**config.mk**
```make
export PLATFORM = asap7
export DESIGN_NAME = inst_fetch
export DESIGN_NICKNAME = d
export VERILOG_FILES = /design/src/rtl/inst_fetch_pkg.sv /design/src/rtl/inst_fetch_fifo.sv /design/src/rtl/inst_fetch.sv
export SDC_FILE = /design/constraint.sdc
export NUM_CORES = 1
export LEC_CHECK = 0
export BUFFER_PORTS_ARGS = -buffer_cell BUFx4_ASAP7_75t_R
export CORE_ASPECT_RATIO = 1.25
export CORE_MARGIN = 3
export CORE_UTILIZATION = 54
export CORNER = BC
export CTS_BUF_LIST = BUFx4_ASAP7_75t_R
export CTS_CLUSTER_DIAMETER = 5
export DETAILED_ROUTE_END_ITERATION = 12
export PLACE_DENSITY = 0.8
export SYNTH_ARGS = -nofsm -noshare
export SYNTH_HDL_FRONTEND = slang
export SYNTH_SLANG_ARGS = --single-unit
```
**constraint.sdc**
```tcl
# times in ps, capacitances in fF
create_clock -name clk_50 -period 210 [get_ports clk_50]
set_clock_uncertainty 5 [all_clocks]
set_input_delay 21 -clock clk_50 [delete_from_list [all_inputs] [get_ports clk_50]]
set_output_delay 21 -clock clk_50 [all_outputs]
set_load 0.5 [all_outputs]
```
**src/rtl/inst_fetch_pkg.sv**
```systemverilog
// Shared core constants for the fetch stage: FSM encoding, parameter defaults,
// the canonical NOP and the FIFO entry layout.
package inst_fetch_pkg;

  localparam logic [1:0] ST_BOOT = 2'd0;
  localparam logic [1:0] ST_RUN  = 2'd1;
  localparam logic [1:0] ST_HALT = 2'd2;

  localparam logic [31:0] DEF_RESET_PC  = 32'h0000_0000;
  localparam logic [31:0] DEF_HALT_INST = 32'h0000_0000;
  localparam logic [31:0] NOP_INST      = 32'h0000_0013;

  typedef struct packed {
    logic [31:0] pc;
    logic [31:0] inst;
  } fetch_entry_t;

  // Word-align a fetch address; the low two bits are never issued.
  function automatic logic [31:0] align_pc(input logic [31:0] pc);
    return pc & 32'hFFFF_FFFC;
  endfunction

endpackage

```
**src/rtl/inst_fetch_fifo.sv**
```systemverilog
// Two-entry {pc,inst} queue between the fetch response and decode, with a
// single-cycle flush used on redirect.
module fetch_fifo
  import inst_fetch_pkg::*;
(
  input  logic        clk_50,
  input  logic        rst_n,
  input  logic        flush_i,
  input  logic        push_i,
  input  logic [31:0] push_pc_i,
  input  logic [31:0] push_inst_i,
  input  logic        pop_i,
  output logic [31:0] head_pc_o,
  output logic [31:0] head_inst_o,
  output logic [1:0]  count_o
);

  fetch_entry_t mem_q [2];
  logic         wr_ptr_q;
  logic         rd_ptr_q;
  logic [1:0]   count_q;
  logic         do_pop;
  logic         do_push;

  assign do_pop  = pop_i && (count_q != 2'd0);
  assign do_push = push_i && ((count_q != 2'd2) || do_pop);

  always_ff @(posedge clk_50 or negedge rst_n) begin
    if (!rst_n) begin
      for (int i = 0; i < 2; i++) begin
        mem_q[i] <= '0;
      end
      wr_ptr_q <= 1'b0;
      rd_ptr_q <= 1'b0;
      count_q  <= 2'd0;
    end else if (flush_i) begin
      wr_ptr_q <= 1'b0;
      rd_ptr_q <= 1'b0;
      count_q  <= 2'd0;
    end else begin
      if (do_push) begin
        mem_q[wr_ptr_q] <= '{pc: push_pc_i, inst: push_inst_i};
        wr_ptr_q        <= ~wr_ptr_q;
      end
      if (do_pop) begin
        rd_ptr_q <= ~rd_ptr_q;
      end
      count_q <= count_q + {1'b0, do_push} - {1'b0, do_pop};
    end
  end

  assign head_pc_o   = mem_q[rd_ptr_q].pc;
  assign head_inst_o = mem_q[rd_ptr_q].inst;
  assign count_o     = count_q;

  // The issue rule bounds queued + in-flight to two, so this must never fire.
  a_no_overflow: assert property (@(posedge clk_50) disable iff (!rst_n)
    !(push_i && !flush_i && (count_q == 2'd2) && !pop_i));

endmodule

```
**src/rtl/inst_fetch.sv**
```systemverilog
// Instruction fetch stage: one outstanding request to a 1-cycle-latency memory,
// a 2-entry decode queue, redirect/flush, and halt on a designated instruction word.
module inst_fetch
  import inst_fetch_pkg::*;
#(
  parameter logic [31:0] RESET_PC  = DEF_RESET_PC,
  parameter logic [31:0] HALT_INST = DEF_HALT_INST
) (
  input  logic        clk_50,
  input  logic        rst_n,
  output logic [31:0] IMEM_ADDR,
  input  logic [31:0] IMEM_INST,
  input  logic        redirect_valid,
  input  logic [31:0] redirect_pc,
  output logic        if_valid,
  input  logic        if_ready,
  output logic [31:0] if_pc,
  output logic [31:0] if_inst,
  output logic        halted
);

  logic [1:0]  state_q, state_d;
  logic [31:0] fpc_q, fpc_d;
  logic        inflight_q;
  logic [31:0] inflight_pc_q;
  logic [1:0]  count;
  logic [1:0]  occupancy;
  logic        pop;
  logic        capture;
  logic        halt_hit;
  logic        push;
  logic        issue;

  assign pop       = if_valid && if_ready;
  assign capture   = inflight_q && !redirect_valid;
  assign halt_hit  = capture && (IMEM_INST == HALT_INST);
  assign push      = capture && !halt_hit;
  assign occupancy = count + {1'b0, inflight_q};
  // Keep queued + in-flight at most two so a response always has a slot.
  assign issue     = (state_q == ST_RUN) && !redirect_valid && !halt_hit &&
                     ((occupancy <= 2'd1) || ((occupancy == 2'd2) && pop));

  always_comb begin
    state_d = state_q;
    fpc_d   = fpc_q;
    if (redirect_valid) begin
      state_d = ST_RUN;
      fpc_d   = align_pc(redirect_pc);
    end else begin
      case (state_q)
        ST_BOOT: state_d = ST_RUN;
        ST_RUN:  if (halt_hit) state_d = ST_HALT;
        default: state_d = state_q;
      endcase
      if (issue) begin
        fpc_d = fpc_q + 32'd4;
      end
    end
  end

  always_ff @(posedge clk_50 or negedge rst_n) begin
    if (!rst_n) begin
      state_q       <= ST_BOOT;
      fpc_q         <= align_pc(RESET_PC);
      inflight_q    <= 1'b0;
      inflight_pc_q <= '0;
    end else begin
      state_q    <= state_d;
      fpc_q      <= fpc_d;
      inflight_q <= issue;
      if (issue) begin
        inflight_pc_q <= fpc_q;
      end
    end
  end

  fetch_fifo u_fifo (
    .clk_50      (clk_50),
    .rst_n       (rst_n),
    .flush_i     (redirect_valid),
    .push_i      (push),
    .push_pc_i   (inflight_pc_q),
    .push_inst_i (IMEM_INST),
    .pop_i       (pop),
    .head_pc_o   (if_pc),
    .head_inst_o (if_inst),
    .count_o     (count)
  );

  assign IMEM_ADDR = fpc_q;
  assign if_valid  = (count != 2'd0);
  assign halted    = (state_q == ST_HALT);

endmodule
```
==> flow_metrics.env, run 1 <==
export IMPL_status="finished with violations"
export IMPL_violations="setup timing"
export IMPL_fin_nets=1743
export IMPL_rows=70
export IMPL_layout_drive_gt1_share_pct=44.1
export IMPL_routabilityCongestion=0.563
export IMPL_rsz0062_at_grt="yes"
export IMPL_numCtsBuffers=17
export IMPL_ys_warn_count=1
export IMPL_crit_path_start_kind="register"
export IMPL_peakVddDrop_mv=6.81
export IMPL_insertedDiodeCount=0
export IMPL_cp_end_kind="primary output"
export IMPL_cp_cell_sequence="BUFx6f -> BUFx12f -> NAND2x1 -> OA21x2 -> BUFx4"
export IMPL_initial_utilization_pct=55.2
export IMPL_cp_slowest_stage_delay_ps=48
export IMPL_syn_to_final_growth_pct=32.3
export IMPL_grt_pass1_wl_mm=6.65
export IMPL_finalWirelength_mm=4.60
export IMPL_die_w_um=21.4
export IMPL_drt_iter0_drc=339
export IMPL_clk_latency_ps=61
export IMPL_maxSlewViolCount=0
export IMPL_yosysTopAreaCell="DFFASRHQNx1"
export IMPL_core_area_um2=290
export IMPL_fp_dieH_um=25.3
export IMPL_grt_max_degree=127
export IMPL_syn_avg_cell_area_um2=0.137
export IMPL_netlist_area_um2=160
export IMPL_tightest_slew_ps=103
export IMPL_critPathKind="register to primary output"
export IMPL_setup_tns_ps=-1687
export IMPL_placed_cell_area_um2=191
export IMPL_ys_top_cells_by_area="DFFASRHQNx1 (45%), OA21x2 (14%), OR5x1 (9.5%)"
export IMPL_cp_max_fo=9
export IMPL_grt_pass1_vias=12200
export IMPL_dp_hpwl_mm=2.91
export IMPL_fmax_mhz=4350
export IMPL_fin_crit_sh_pct=110
export IMPL_finalSetupViolations=128
export IMPL_p_leak_uw=0.118
export IMPL_utilization_pct=73.1
export IMPL_root_buffer="BUFx4"
export IMPL_num_io_pins=166
export IMPL_ys_ff_latch=191
export IMPL_grt_util_m3_pct=20.5
export IMPL_clkTransAtPathRegs_ps=26
export IMPL_die_area_um2=540
export IMPL_worst_hold_slack_ps=6.33
export IMPL_p_per_area_nw_per_um2=19600
export IMPL_crit_arrival_ps=204
export IMPL_netlist_area_leader_share_pct=45.2
export IMPL_grtUsagem4_pct=3.79
export IMPL_slew_headroom_pct=67.9
export IMPL_cts_sinks=191
export IMPL_port_buffer_count=159
export IMPL_period_needed_ps=230
export IMPL_stdcell_area_um2=212
export IMPL_netlist_instances=1166
export IMPL_ys_types=37
export IMPL_htreeDepth=4
export IMPL_drt_pass1_iter_count=4
export IMPL_via_per_inst=7.53
export IMPL_cts_buffer_depth=2
export IMPL_cts_tree="built"
export IMPL_crit_slowest_cell="DFFASRHQNx1"
export IMPL_drcViolationCount=0
export IMPL_overflow=0
export IMPL_hp_class="primary input to register"
export IMPL_finalHoldViolCount=0
export IMPL_cap_violations=0
export IMPL_antenna_left=0
export IMPL_grtUsagem2_pct=19.8
export IMPL_layoutNonFillerInstCount=1828
export IMPL_synthFlopType="DFFASRHQNx1"
export IMPL_postSynth_asyncResetShare_pct=100
export IMPL_dpl_cell_count=1637
export IMPL_num_vias=13800
export IMPL_cp_data_required_time_ps=184
export IMPL_avgRoutedWirePerCell_um=2.52
export IMPL_seq_area_frac_synth_pct=45.2
export IMPL_grt_util_all_layers_pct=9.46
export IMPL_grt_busiest_layer="M3"
export IMPL_setup_slack_ps=-20.0
-- final timing paths --
kind,start,end,slack (ps),cells after the start
max in group asynchronous,rst_n,inflight_pc_q[30],141,5
hold / removal,redirect_pc[22],IMEM_ADDR[22],6,5
min in group asynchronous,rst_n,u_fifo.mem_q[6],11,5
setup reg to reg,IMEM_ADDR[12],IMEM_ADDR[18],-18,7
setup / recovery,u_fifo.rd_ptr_q,if_pc[8],-20,5
hold reg to reg,IMEM_ADDR[24],IMEM_ADDR[24],42,1
-- state kept, by name (all words and copies together), names as in the netlist --
name             count
inflight_q           1
u_fifo.rd_ptr_q      1
u_fifo.count_o       2
u_fifo.wr_ptr_q      1
inflight_pc_q       30
u_fifo.mem_q       124
state_q              2
IMEM_ADDR           30
-- metal layers --
layer / vias up / wire [um]
M1: 4937 / -
M2: 7535 / 1420
M3: 1169 / 2400
M4: 116 / 665
M5: 5 / 113
M6: 0 / 3
M7: - / 0
-- cells in the mapped netlist (2+ instances only) --
cell and n:
OR2x2 18, AND4x1 28, AO221x1 24, AOI211x1 4, BUFx6f 3, NAND2x1 70, OA211x2 3, AO21x1 4
NOR3x1 4, OAI21x1 6, DFFASRHQNx1 191, AND2x2 12, OR4x1 25, OR5x1 130, OR3x1 52, INVx1 200
OA31x2 7, BUFx3 12, BUFx2 106, AOI21x1 2, AND5x1 5, OA21x2 220, NOR2x1 15, AO211x2 6
AND3x1 7
-- worst max-delay path, delay by kind of cell, from the launching register on --
kind	cells	cell delay (ps)
buffers and inverters	3	59
AND/OR/NAND/NOR	1	12
flip-flops	1	48
AO/OA/AOI/OAI	1	16
-- logic make-up (layout without fill, tap and decap cells) --
group | after synthesis | count (layout) | share of synthesized area, %
buffers and inverters | 323 | 652 | 11.3
AND/OR/NAND/NOR | 369 | 369 | 23.4
AO/OA/AOI/OAI | 280 | 280 | 19.9
XOR/XNOR | 1 | 1 | 0.100
flip-flops | 191 | 191 | 45.2
other | 2 | 195 | 0.0546
-- repair_timing --
item / CTS / global route
setup endpoints to repair: 121 / 191
hold buffers: 106 / 3
endpoints found under the hold margin: 109 / 3
gates cloned: 12 / 9
resized for setup: 74 / 38
setup buffers: 20 / 10
pin swaps: 44 / 29
-- layout make-up --
type,instances,area (um^2)
Timing Repair inverter,4,0.437
Inverter,201,8.98
Sequential cell,191,72.4
Fill cell,1343,78.1
Tap cell,140,4.08
Clock buffer,19,1.94
Multi-Input combinational cell,650,71.3
Timing Repair Buffer,415,43.0
Clock inverter,13,1.09
Tie cell,195,8.53
-- per-stage QoR --
step                      power [uW]  setup slack [ps]
final                           4150             -20.0
after CTS                       4110             -16.9
after floorplan                 2800             -22.7
after global placement          3280             -15.6
after global routing            4280             -26.4
after detailed placement        3300             -13.9
-- power breakdown --
part | internal [uW] | leakage, uW | total, uW | switching (uW)
Clock | 254 | 0.00225 | 755 | 501
Combinational | 936 | 0.0930 | 1600 | 669
Sequential | 1640 | 0.0231 | 1790 | 153
-- cell usage in the layout, fill, tap and decap left out, types with 5 or more instances in the layout --
| cell | instances |
|---|---|
| BUFx12f | 10 |
| OR5x1 | 130 |
| AND2x2 | 12 |
| BUFx4 | 175 |
| DFFASRHQNx1 | 191 |
| OR4x1 | 24 |
| AO221x1 | 24 |
| AO211x2 | 6 |
| BUFx2 | 110 |
| OR2x2 | 15 |
| TIEHIx1 | 191 |
| INVx5 | 5 |
| NAND2x1 | 67 |
| NOR2x1 | 12 |
| INVx4 | 5 |
| OA31x2 | 7 |
| BUFx3 | 78 |
| BUFx6f | 50 |
| OAI21x1 | 6 |
| OA21x2 | 220 |
| BUFx4f | 7 |
| INVx1 | 196 |
| AND4x1 | 25 |
| OR3x1 | 52 |
No activity file was read; power rests on OpenSTA's default activity.
==> run 2, diff against run 1 <==
- ABC_AREA: not set -> 1
- SYNTH_HIERARCHICAL: not set -> 1
- SYNTH_MINIMUM_KEEP_SIZE: not set -> 0
==> run 2 against run 1 <==
Synthesized cell count fell by 1.8%. Critical path type is now register to register. Largest power group unchanged. Maximum frequency is 1.6% lower. Largest cell class is now multi-input gates. Clock power is 0.7% higher. The run still ends with setup timing unresolved.
==> flow_metrics.env, run 2 <==
export IMPL_die_w_um=21.4
export IMPL_cts_tree="built"
export IMPL_switching_power_uw=1860
export IMPL_cap_violations=0
export IMPL_clk_latency_ps=60
export IMPL_cp_data_required_time_ps=250
export IMPL_maxSlewViolCount=0
export IMPL_drt_iter0_drc=189
export IMPL_overflow=0
export IMPL_hp_class="primary input to asynchronous set/reset pin"
export IMPL_rr_startpoint="u_fifo/count_o[0]"
export IMPL_fp_dieH_um=25.2
export IMPL_peakVddDrop_mv=8.62
export IMPL_grt_util_all_layers_pct=8.28
export IMPL_htreeDepth=4
export IMPL_clkTransAtPathRegs_ps=23
export IMPL_num_io_pins=166
export IMPL_antenna_left=0
export IMPL_p_seq_share_pct=44.7
export IMPL_netlist_area_um2=160
export IMPL_power_switching_share_pct=35.2
export IMPL_initial_utilization_pct=55.1
export IMPL_netlist_area_leader_share_pct=46.3
export IMPL_violations="setup timing"
export IMPL_avgRoutedWirePerCell_um=2.08
export IMPL_final_cell_mix="DFFASRHQNx1 (195), TIEHIx1 (195), BUFx4 (154)"
export IMPL_rrSetupSlack_ps=-24
export IMPL_numCtsBuffers=17
export IMPL_synth_common_cells="DFFASRHQNx1 (195), NAND2x1 (192), NOR2x1 (148)"
export IMPL_fmax_mhz=4280
export IMPL_dp_hpwl_mm=2.67
export IMPL_grt_pass1_vias=11300
export IMPL_drcViolationCount=0
export IMPL_postSynth_asyncResetShare_pct=100
export IMPL_netlist_instances=1145
export IMPL_syn_avg_cell_area_um2=0.139
export IMPL_fin_crit_sh_pct=111
export IMPL_slew_headroom_pct=65.1
export IMPL_pwr_share_comb_pct=40.9
export IMPL_period_needed_ps=234
export IMPL_power_report_internal_total_uw=3420
export IMPL_port_buffer_count=161
export IMPL_ys_top_cells_by_area="DFFASRHQNx1 (46%), NAND2x1 (11%), NOR2x1 (8.1%)"
export IMPL_p_clk_share_pct=14.4
export IMPL_critPathLaunch="u_fifo/count_o[0]"
export IMPL_yosysTopAreaCell="DFFASRHQNx1"
export IMPL_layout_drive_gt1_share_pct=44.9
export IMPL_grt_pass1_wl_mm=5.84
export IMPL_synth_most_common_cell="DFFASRHQNx1"
export IMPL_cp_end_kind="register"
export IMPL_ys_warn_count=33
export IMPL_finalWirelength_mm=4.04
export IMPL_core_area_um2=290
export IMPL_tightest_slew_ps=112
export IMPL_cts_buffer_depth=2
export IMPL_ys_ff_latch=195
export IMPL_insertedDiodeCount=0
export IMPL_status="finished with violations"
export IMPL_setup_slack_ps=-23.8
export IMPL_regMostFlops="u_fifo/mem_q"
export IMPL_power_uw=5280
export IMPL_fin_nets=1856
export IMPL_stdcell_area_um2=230
export IMPL_finalHoldViolCount=0
export IMPL_reg2reg_depth=12
export IMPL_rsz0062_at_grt="yes"
export IMPL_syn_to_final_growth_pct=44.3
export IMPL_largest_reg_flops=128
export IMPL_cts_sinks=195
export IMPL_num_vias=12200
export IMPL_crit_path_start_kind="register"
export IMPL_critPathKind="register to register"
export IMPL_p_leak_uw=0.139
export IMPL_die_area_um2=539
export IMPL_placed_cell_area_um2=196
export IMPL_finalSetupViolations=238
export IMPL_p_per_area_nw_per_um2=22900
export IMPL_drt_pass1_iter_count=3
export IMPL_grt_max_degree=38
export IMPL_via_per_inst=6.29
export IMPL_rows=70
export IMPL_cp_max_fo=6
export IMPL_seq_area_frac_synth_pct=46.3
export IMPL_synthFlopType="DFFASRHQNx1"
export IMPL_reg2reg_to="u_fifo/mem_q[23]"
export IMPL_crit_arrival_ps=274
export IMPL_ys_types=31
export IMPL_routabilityCongestion=0.531
export IMPL_root_buffer="BUFx4"
-- run 2: area by class of cell --
| class | count | area [um^2] |
|---|---|---|
| timing repair buffer | 488 | 53.8 |
| fill | 1276 | 59.5 |
| clock buffer | 20 | 2.04 |
| tie | 201 | 8.79 |
| inverter | 145 | 6.52 |
| tap | 140 | 4.08 |
| clock inverter | 12 | 1.01 |
| sequential | 195 | 73.9 |
| multi-input combinational | 740 | 80.1 |
-- run 2: how the worst max path moves through the flow --
stage | slack [ps] | end
after floorplan | -8 | u_fifo/mem_q[34]
after global routing | -29 | if_pc[19]
after CTS | -19 | if_inst[2]
after global placement | -33 | u_fifo/mem_q[86]
after detailed placement | -36 | u_fifo/mem_q[121]
final | -24 | u_fifo/mem_q[23]
-- run 2: worst max-delay path: stages (launching register included) --
cell and delay, ps:
DFFASRHQNx1 50, INVx3 9, OR2x2 15, AND2x2 15, INVx2 6, AOI21x1 15
BUFx6f 16, NAND2x2 10, BUFx3 16, BUFx6f 16, BUFx12f 16, NAND2x2 8
OA21x2 16
-- run 2: cell families (layout without fill, tap and decap cells) --
group / count (synthesis) / after routing / synth area share (%)
AOI/OAI and AO/OA: 305 / 305 / 19.9
xor gates and xnor gates: 13 / 13 / 1.31
and+or+nand+nor: 421 / 422 / 23.9
DFF: 195 / 195 / 46.3
buffers and inverters: 208 / 665 / 8.46
other: 3 / 201 / 0.0822
-- run 2: through the flow --
step                      util [%]  worst slack, ps  instances  hold WS (ps)  setup TNS [ps]
final                         79.5            -23.8       1941          3.90           -2367
after global routing          79.5            -29.0       1941        0.0828           -3878
after CTS                     75.4            -18.6       1908          2.18           -1419
after detailed placement      67.7            -36.2       1707          30.8           -3721
after global placement        67.7            -33.4       1707          30.9           -3454
after floorplan                  -            -7.74       1343        -0.903            -743
-- run 2: power by group through the flow --
| stage | Combinational (uW) | Sequential, uW | Clock [uW] |
|---|---|---|---|
| floorplan | 1230 | 2280 | 0 |
| global placement | 1860 | 2310 | 0 |
| detailed placement | 1880 | 2310 | 0 |
| CTS | 2040 | 2280 | 760 |
| global route | 2260 | 2390 | 799 |
| finish | 2160 | 2360 | 760 |
-- run 2: per-layer routing --
layer / vias to the layer above / wire length (um) / part of all wire [%] / track usage (%)
M2: 6731 / 1330 / 33 / 17.3
M1: 4662 / - / - / -
M7: - / 0 / 0 / 0
M5: 0 / 78 / 1.9 / 1.56
M3: 738 / 2150 / 53 / 17.7
M6: 0 / 0 / 0 / 0
M4: 85 / 479 / 12 / 3.55
-- run 2: what timing repair did --
action	CTS	global route
gates cloned	20	23
endpoints found under the hold margin	127	0
pin swaps	29	37
setup buffers	14	14
gates resized for setup	138	194
hold buffers	135	0
endpoints found under the setup margin	169	242
==> run 3, diff against run 2 <==
--- a/config.mk
+++ b/config.mk
@@ -10,10 +10,10 @@
 export CORE_ASPECT_RATIO = 1.25
 export CORE_MARGIN = 3
-export CORE_UTILIZATION = 54
+export CORE_UTILIZATION = 55
 export CORNER = BC
 export CTS_BUF_LIST = BUFx4_ASAP7_75t_R
 export CTS_CLUSTER_DIAMETER = 5
 export DETAILED_ROUTE_END_ITERATION = 12
-export PLACE_DENSITY = 0.8
+export PLACE_DENSITY = 0.78
 export SYNTH_ARGS = -nofsm -noshare
 export SYNTH_HDL_FRONTEND = slang
==> constraint.sdc (replaced) <==
# times in ps, capacitances in fF
create_clock -name clk_50 -period 260 [get_ports clk_50]
set_clock_uncertainty 5 [all_clocks]
set_input_delay 52 -clock clk_50 [delete_from_list [all_inputs] [get_ports clk_50]]
set_output_delay 52 -clock clk_50 [all_outputs]
set_load 0.5 [all_outputs]
==> run 3 against run 2 <==
The flow still finishes with violations (setup timing). Core utilization fell by 8.6 points. Non-clock buffer count fell by 231. Register-to-register slack improved by 38 ps. Setup slack improved by 21 ps. Clock-buffer cell count did not move. Critical path depth fell by 6. Design area fell by 13%. Die area fell by 1.3%. Global-route usage fell by 0.75 points. Power fell by 25%.
==> flow_metrics.env, run 3 (same netlist as run 2, synthesis figures left out) <==
export IMPL_status="finished with violations"
export IMPL_violations="setup timing"
export IMPL_cp_end_kind="primary output"
export IMPL_routabilityCongestion=0.533
export IMPL_min_delay_path_depth=3
export IMPL_multi_input_area_um2=74.4
export IMPL_fp_dieH_um=25.1
export IMPL_clk_latency_ps=59
export IMPL_tightest_slew_ps=117
export IMPL_maxSlewViolCount=0
export IMPL_critical_path_top_delay_family="buffers and inverters"
export IMPL_antenna_left=0
export IMPL_grt_pass1_wl_mm=5.21
export IMPL_cts_sinks=195
export IMPL_final_cell_mix="DFFASRHQNx1 (195), TIEHIx1 (195), NAND2x1 (191)"
export IMPL_fmax_mhz=3800
export IMPL_num_io_pins=166
export IMPL_port_buffer_count=161
export IMPL_drt_pass1_iter_count=4
export IMPL_cpMostUsedCell="BUFx6f"
export IMPL_avgRoutedWirePerCell_um=1.99
export IMPL_clkTransAtPathRegs_ps=22
export IMPL_crit_path_start_kind="register"
export IMPL_hp_class="primary input to register"
export IMPL_rsz0062_at_grt="yes"
export IMPL_grt_max_degree=44
export IMPL_cts_buffer_depth=2
export IMPL_seqCellArea_um2=73.9
export IMPL_reg2reg_to="u_fifo/mem_q[58]"
export IMPL_crit_arrival_ps=206
export IMPL_dp_hpwl_mm=2.51
export IMPL_period_needed_ps=263
export IMPL_finalSetupViolations=15
export IMPL_power_uw=3960
export IMPL_setup_slack_ps=-3.24
export IMPL_regMostFlops="u_fifo/mem_q"
export IMPL_worstHoldStart="IMEM_INST[15]"
export IMPL_cts_tree="built"
export IMPL_layoutNonFillerInstCount=1706
export IMPL_grt_util_all_layers_pct=7.53
export IMPL_path_buf_inv=4
export IMPL_utilization_pct=70.8
export IMPL_insertedDiodeCount=0
export IMPL_die_area_um2=532
export IMPL_overflow=0
export IMPL_cp_slowest_stage_delay_ps=48
export IMPL_peakVddDrop_mv=6.05
export IMPL_p_leak_uw=0.107
export IMPL_finalWirelength_mm=3.40
export IMPL_initial_utilization_pct=56.5
export IMPL_drt_iter0_drc=236
export IMPL_numCtsBuffers=17
export IMPL_crit_slowest_cell="DFFASRHQNx1"
export IMPL_syn_to_final_growth_pct=25.4
export IMPL_cap_violations=0
export IMPL_reg2reg_depth=9
export IMPL_htreeDepth=4
export IMPL_num_vias=10700
export IMPL_p_per_area_nw_per_um2=19800
export IMPL_slew_headroom_pct=63.4
export IMPL_critPathKind="register to primary output"
export IMPL_die_w_um=21.2
export IMPL_fin_nets=1624
export IMPL_dpl_cell_count=1650
export IMPL_worst_hold_slack_ps=6.09
export IMPL_grt_pass1_vias=9934
export IMPL_largest_reg_flops=128
export IMPL_rows=69
export IMPL_holdPathEnd="u_fifo/mem_q[79]"
export IMPL_cp_cell_sequence="BUFx6f -> BUFx6f -> BUFx10 -> NOR2x2 -> AO21x1 -> BUFx4"
export IMPL_via_per_inst=6.30
export IMPL_fin_crit_sh_pct=101
export IMPL_cp_data_required_time_ps=203
export IMPL_layout_drive_gt1_share_pct=30.2
export IMPL_cp_max_fo=6
export IMPL_rrSetupSlack_ps=14
export IMPL_root_buffer="BUFx4"
export IMPL_core_area_um2=283
export IMPL_finalHoldViolCount=0
export IMPL_drcViolationCount=0
export IMPL_rr_startpoint="u_fifo/count_o[0]"
export IMPL_fillers=1511
==> run 3: final cells by class <==
type                            instances  share of cell area [%]
Clock inverter                         11                   0.597
Inverter                              145                    3.21
Timing Repair Buffer                  257                    14.7
Tap cell                              138                    2.01
Tie cell                              201                    4.39
Clock buffer                           20                    1.02
Sequential cell                       195                    36.9
Multi-Input combinational cell        739                    37.1
==> run 3: report_power, final <==
group | switching, uW | internal (uW) | total [uW]
clock network | 399 | 213 | 612
logic | 612 | 856 | 1470
registers | 361 | 1520 | 1880
==> run 3: timing repair <==
action,in CTS,in global routing
setup buffers,2,11
hold endpoints to repair,10,2
setup endpoints to repair,60,54
resized for setup,8,82
cloned,2,8
pin swaps,0,31
hold buffers,1,1
==> run 3: worst max path at each step <==
stage | startpoint | end | slack (ps) | cells after the start
2_1_floorplan | IMEM_INST[6] | u_fifo/mem_q[100] | 11 | 13
3_3_place_gp | IMEM_INST[6] | u_fifo/mem_q[120] | -21 | 13
3_5_place_dp | IMEM_INST[6] | u_fifo/mem_q[122] | -20 | 13
4_1_cts | u_fifo/rd_ptr_q | if_pc[16] | -3 | 5
5_1_grt | u_fifo/rd_ptr_q | if_inst[2] | -12 | 6
6_report | u_fifo/rd_ptr_q | if_pc[11] | -3 | 6
==> run 3: tightest hold or removal path: cells and delay by family <==
kind,cells,cell delay (ps)
and+or+nand+nor,1,9
AOI/OAI and AO/OA,1,6
buffers and inverters,1,17
==> run 3: layer usage <==
metal	global-route usage, %	wire length, um	up-vias
M2	16.6	1230	5945
M1	-	-	4196
M5	1.53	93	0
M3	15.3	1690	523
M7	0	0	-
M6	0	0	0
M4	3.26	387	77
==> run 3: per-stage QoR <==
step	setup TNS, ps	setup WS [ps]	instance area (um^2)
detailed placement	-2015	-20.1	189
floorplan	0	10.9	168
CTS	-30.4	-3.11	194
finish	-27.1	-3.24	200
global route	-478	-11.7	200
global placement	-2203	-20.9	189
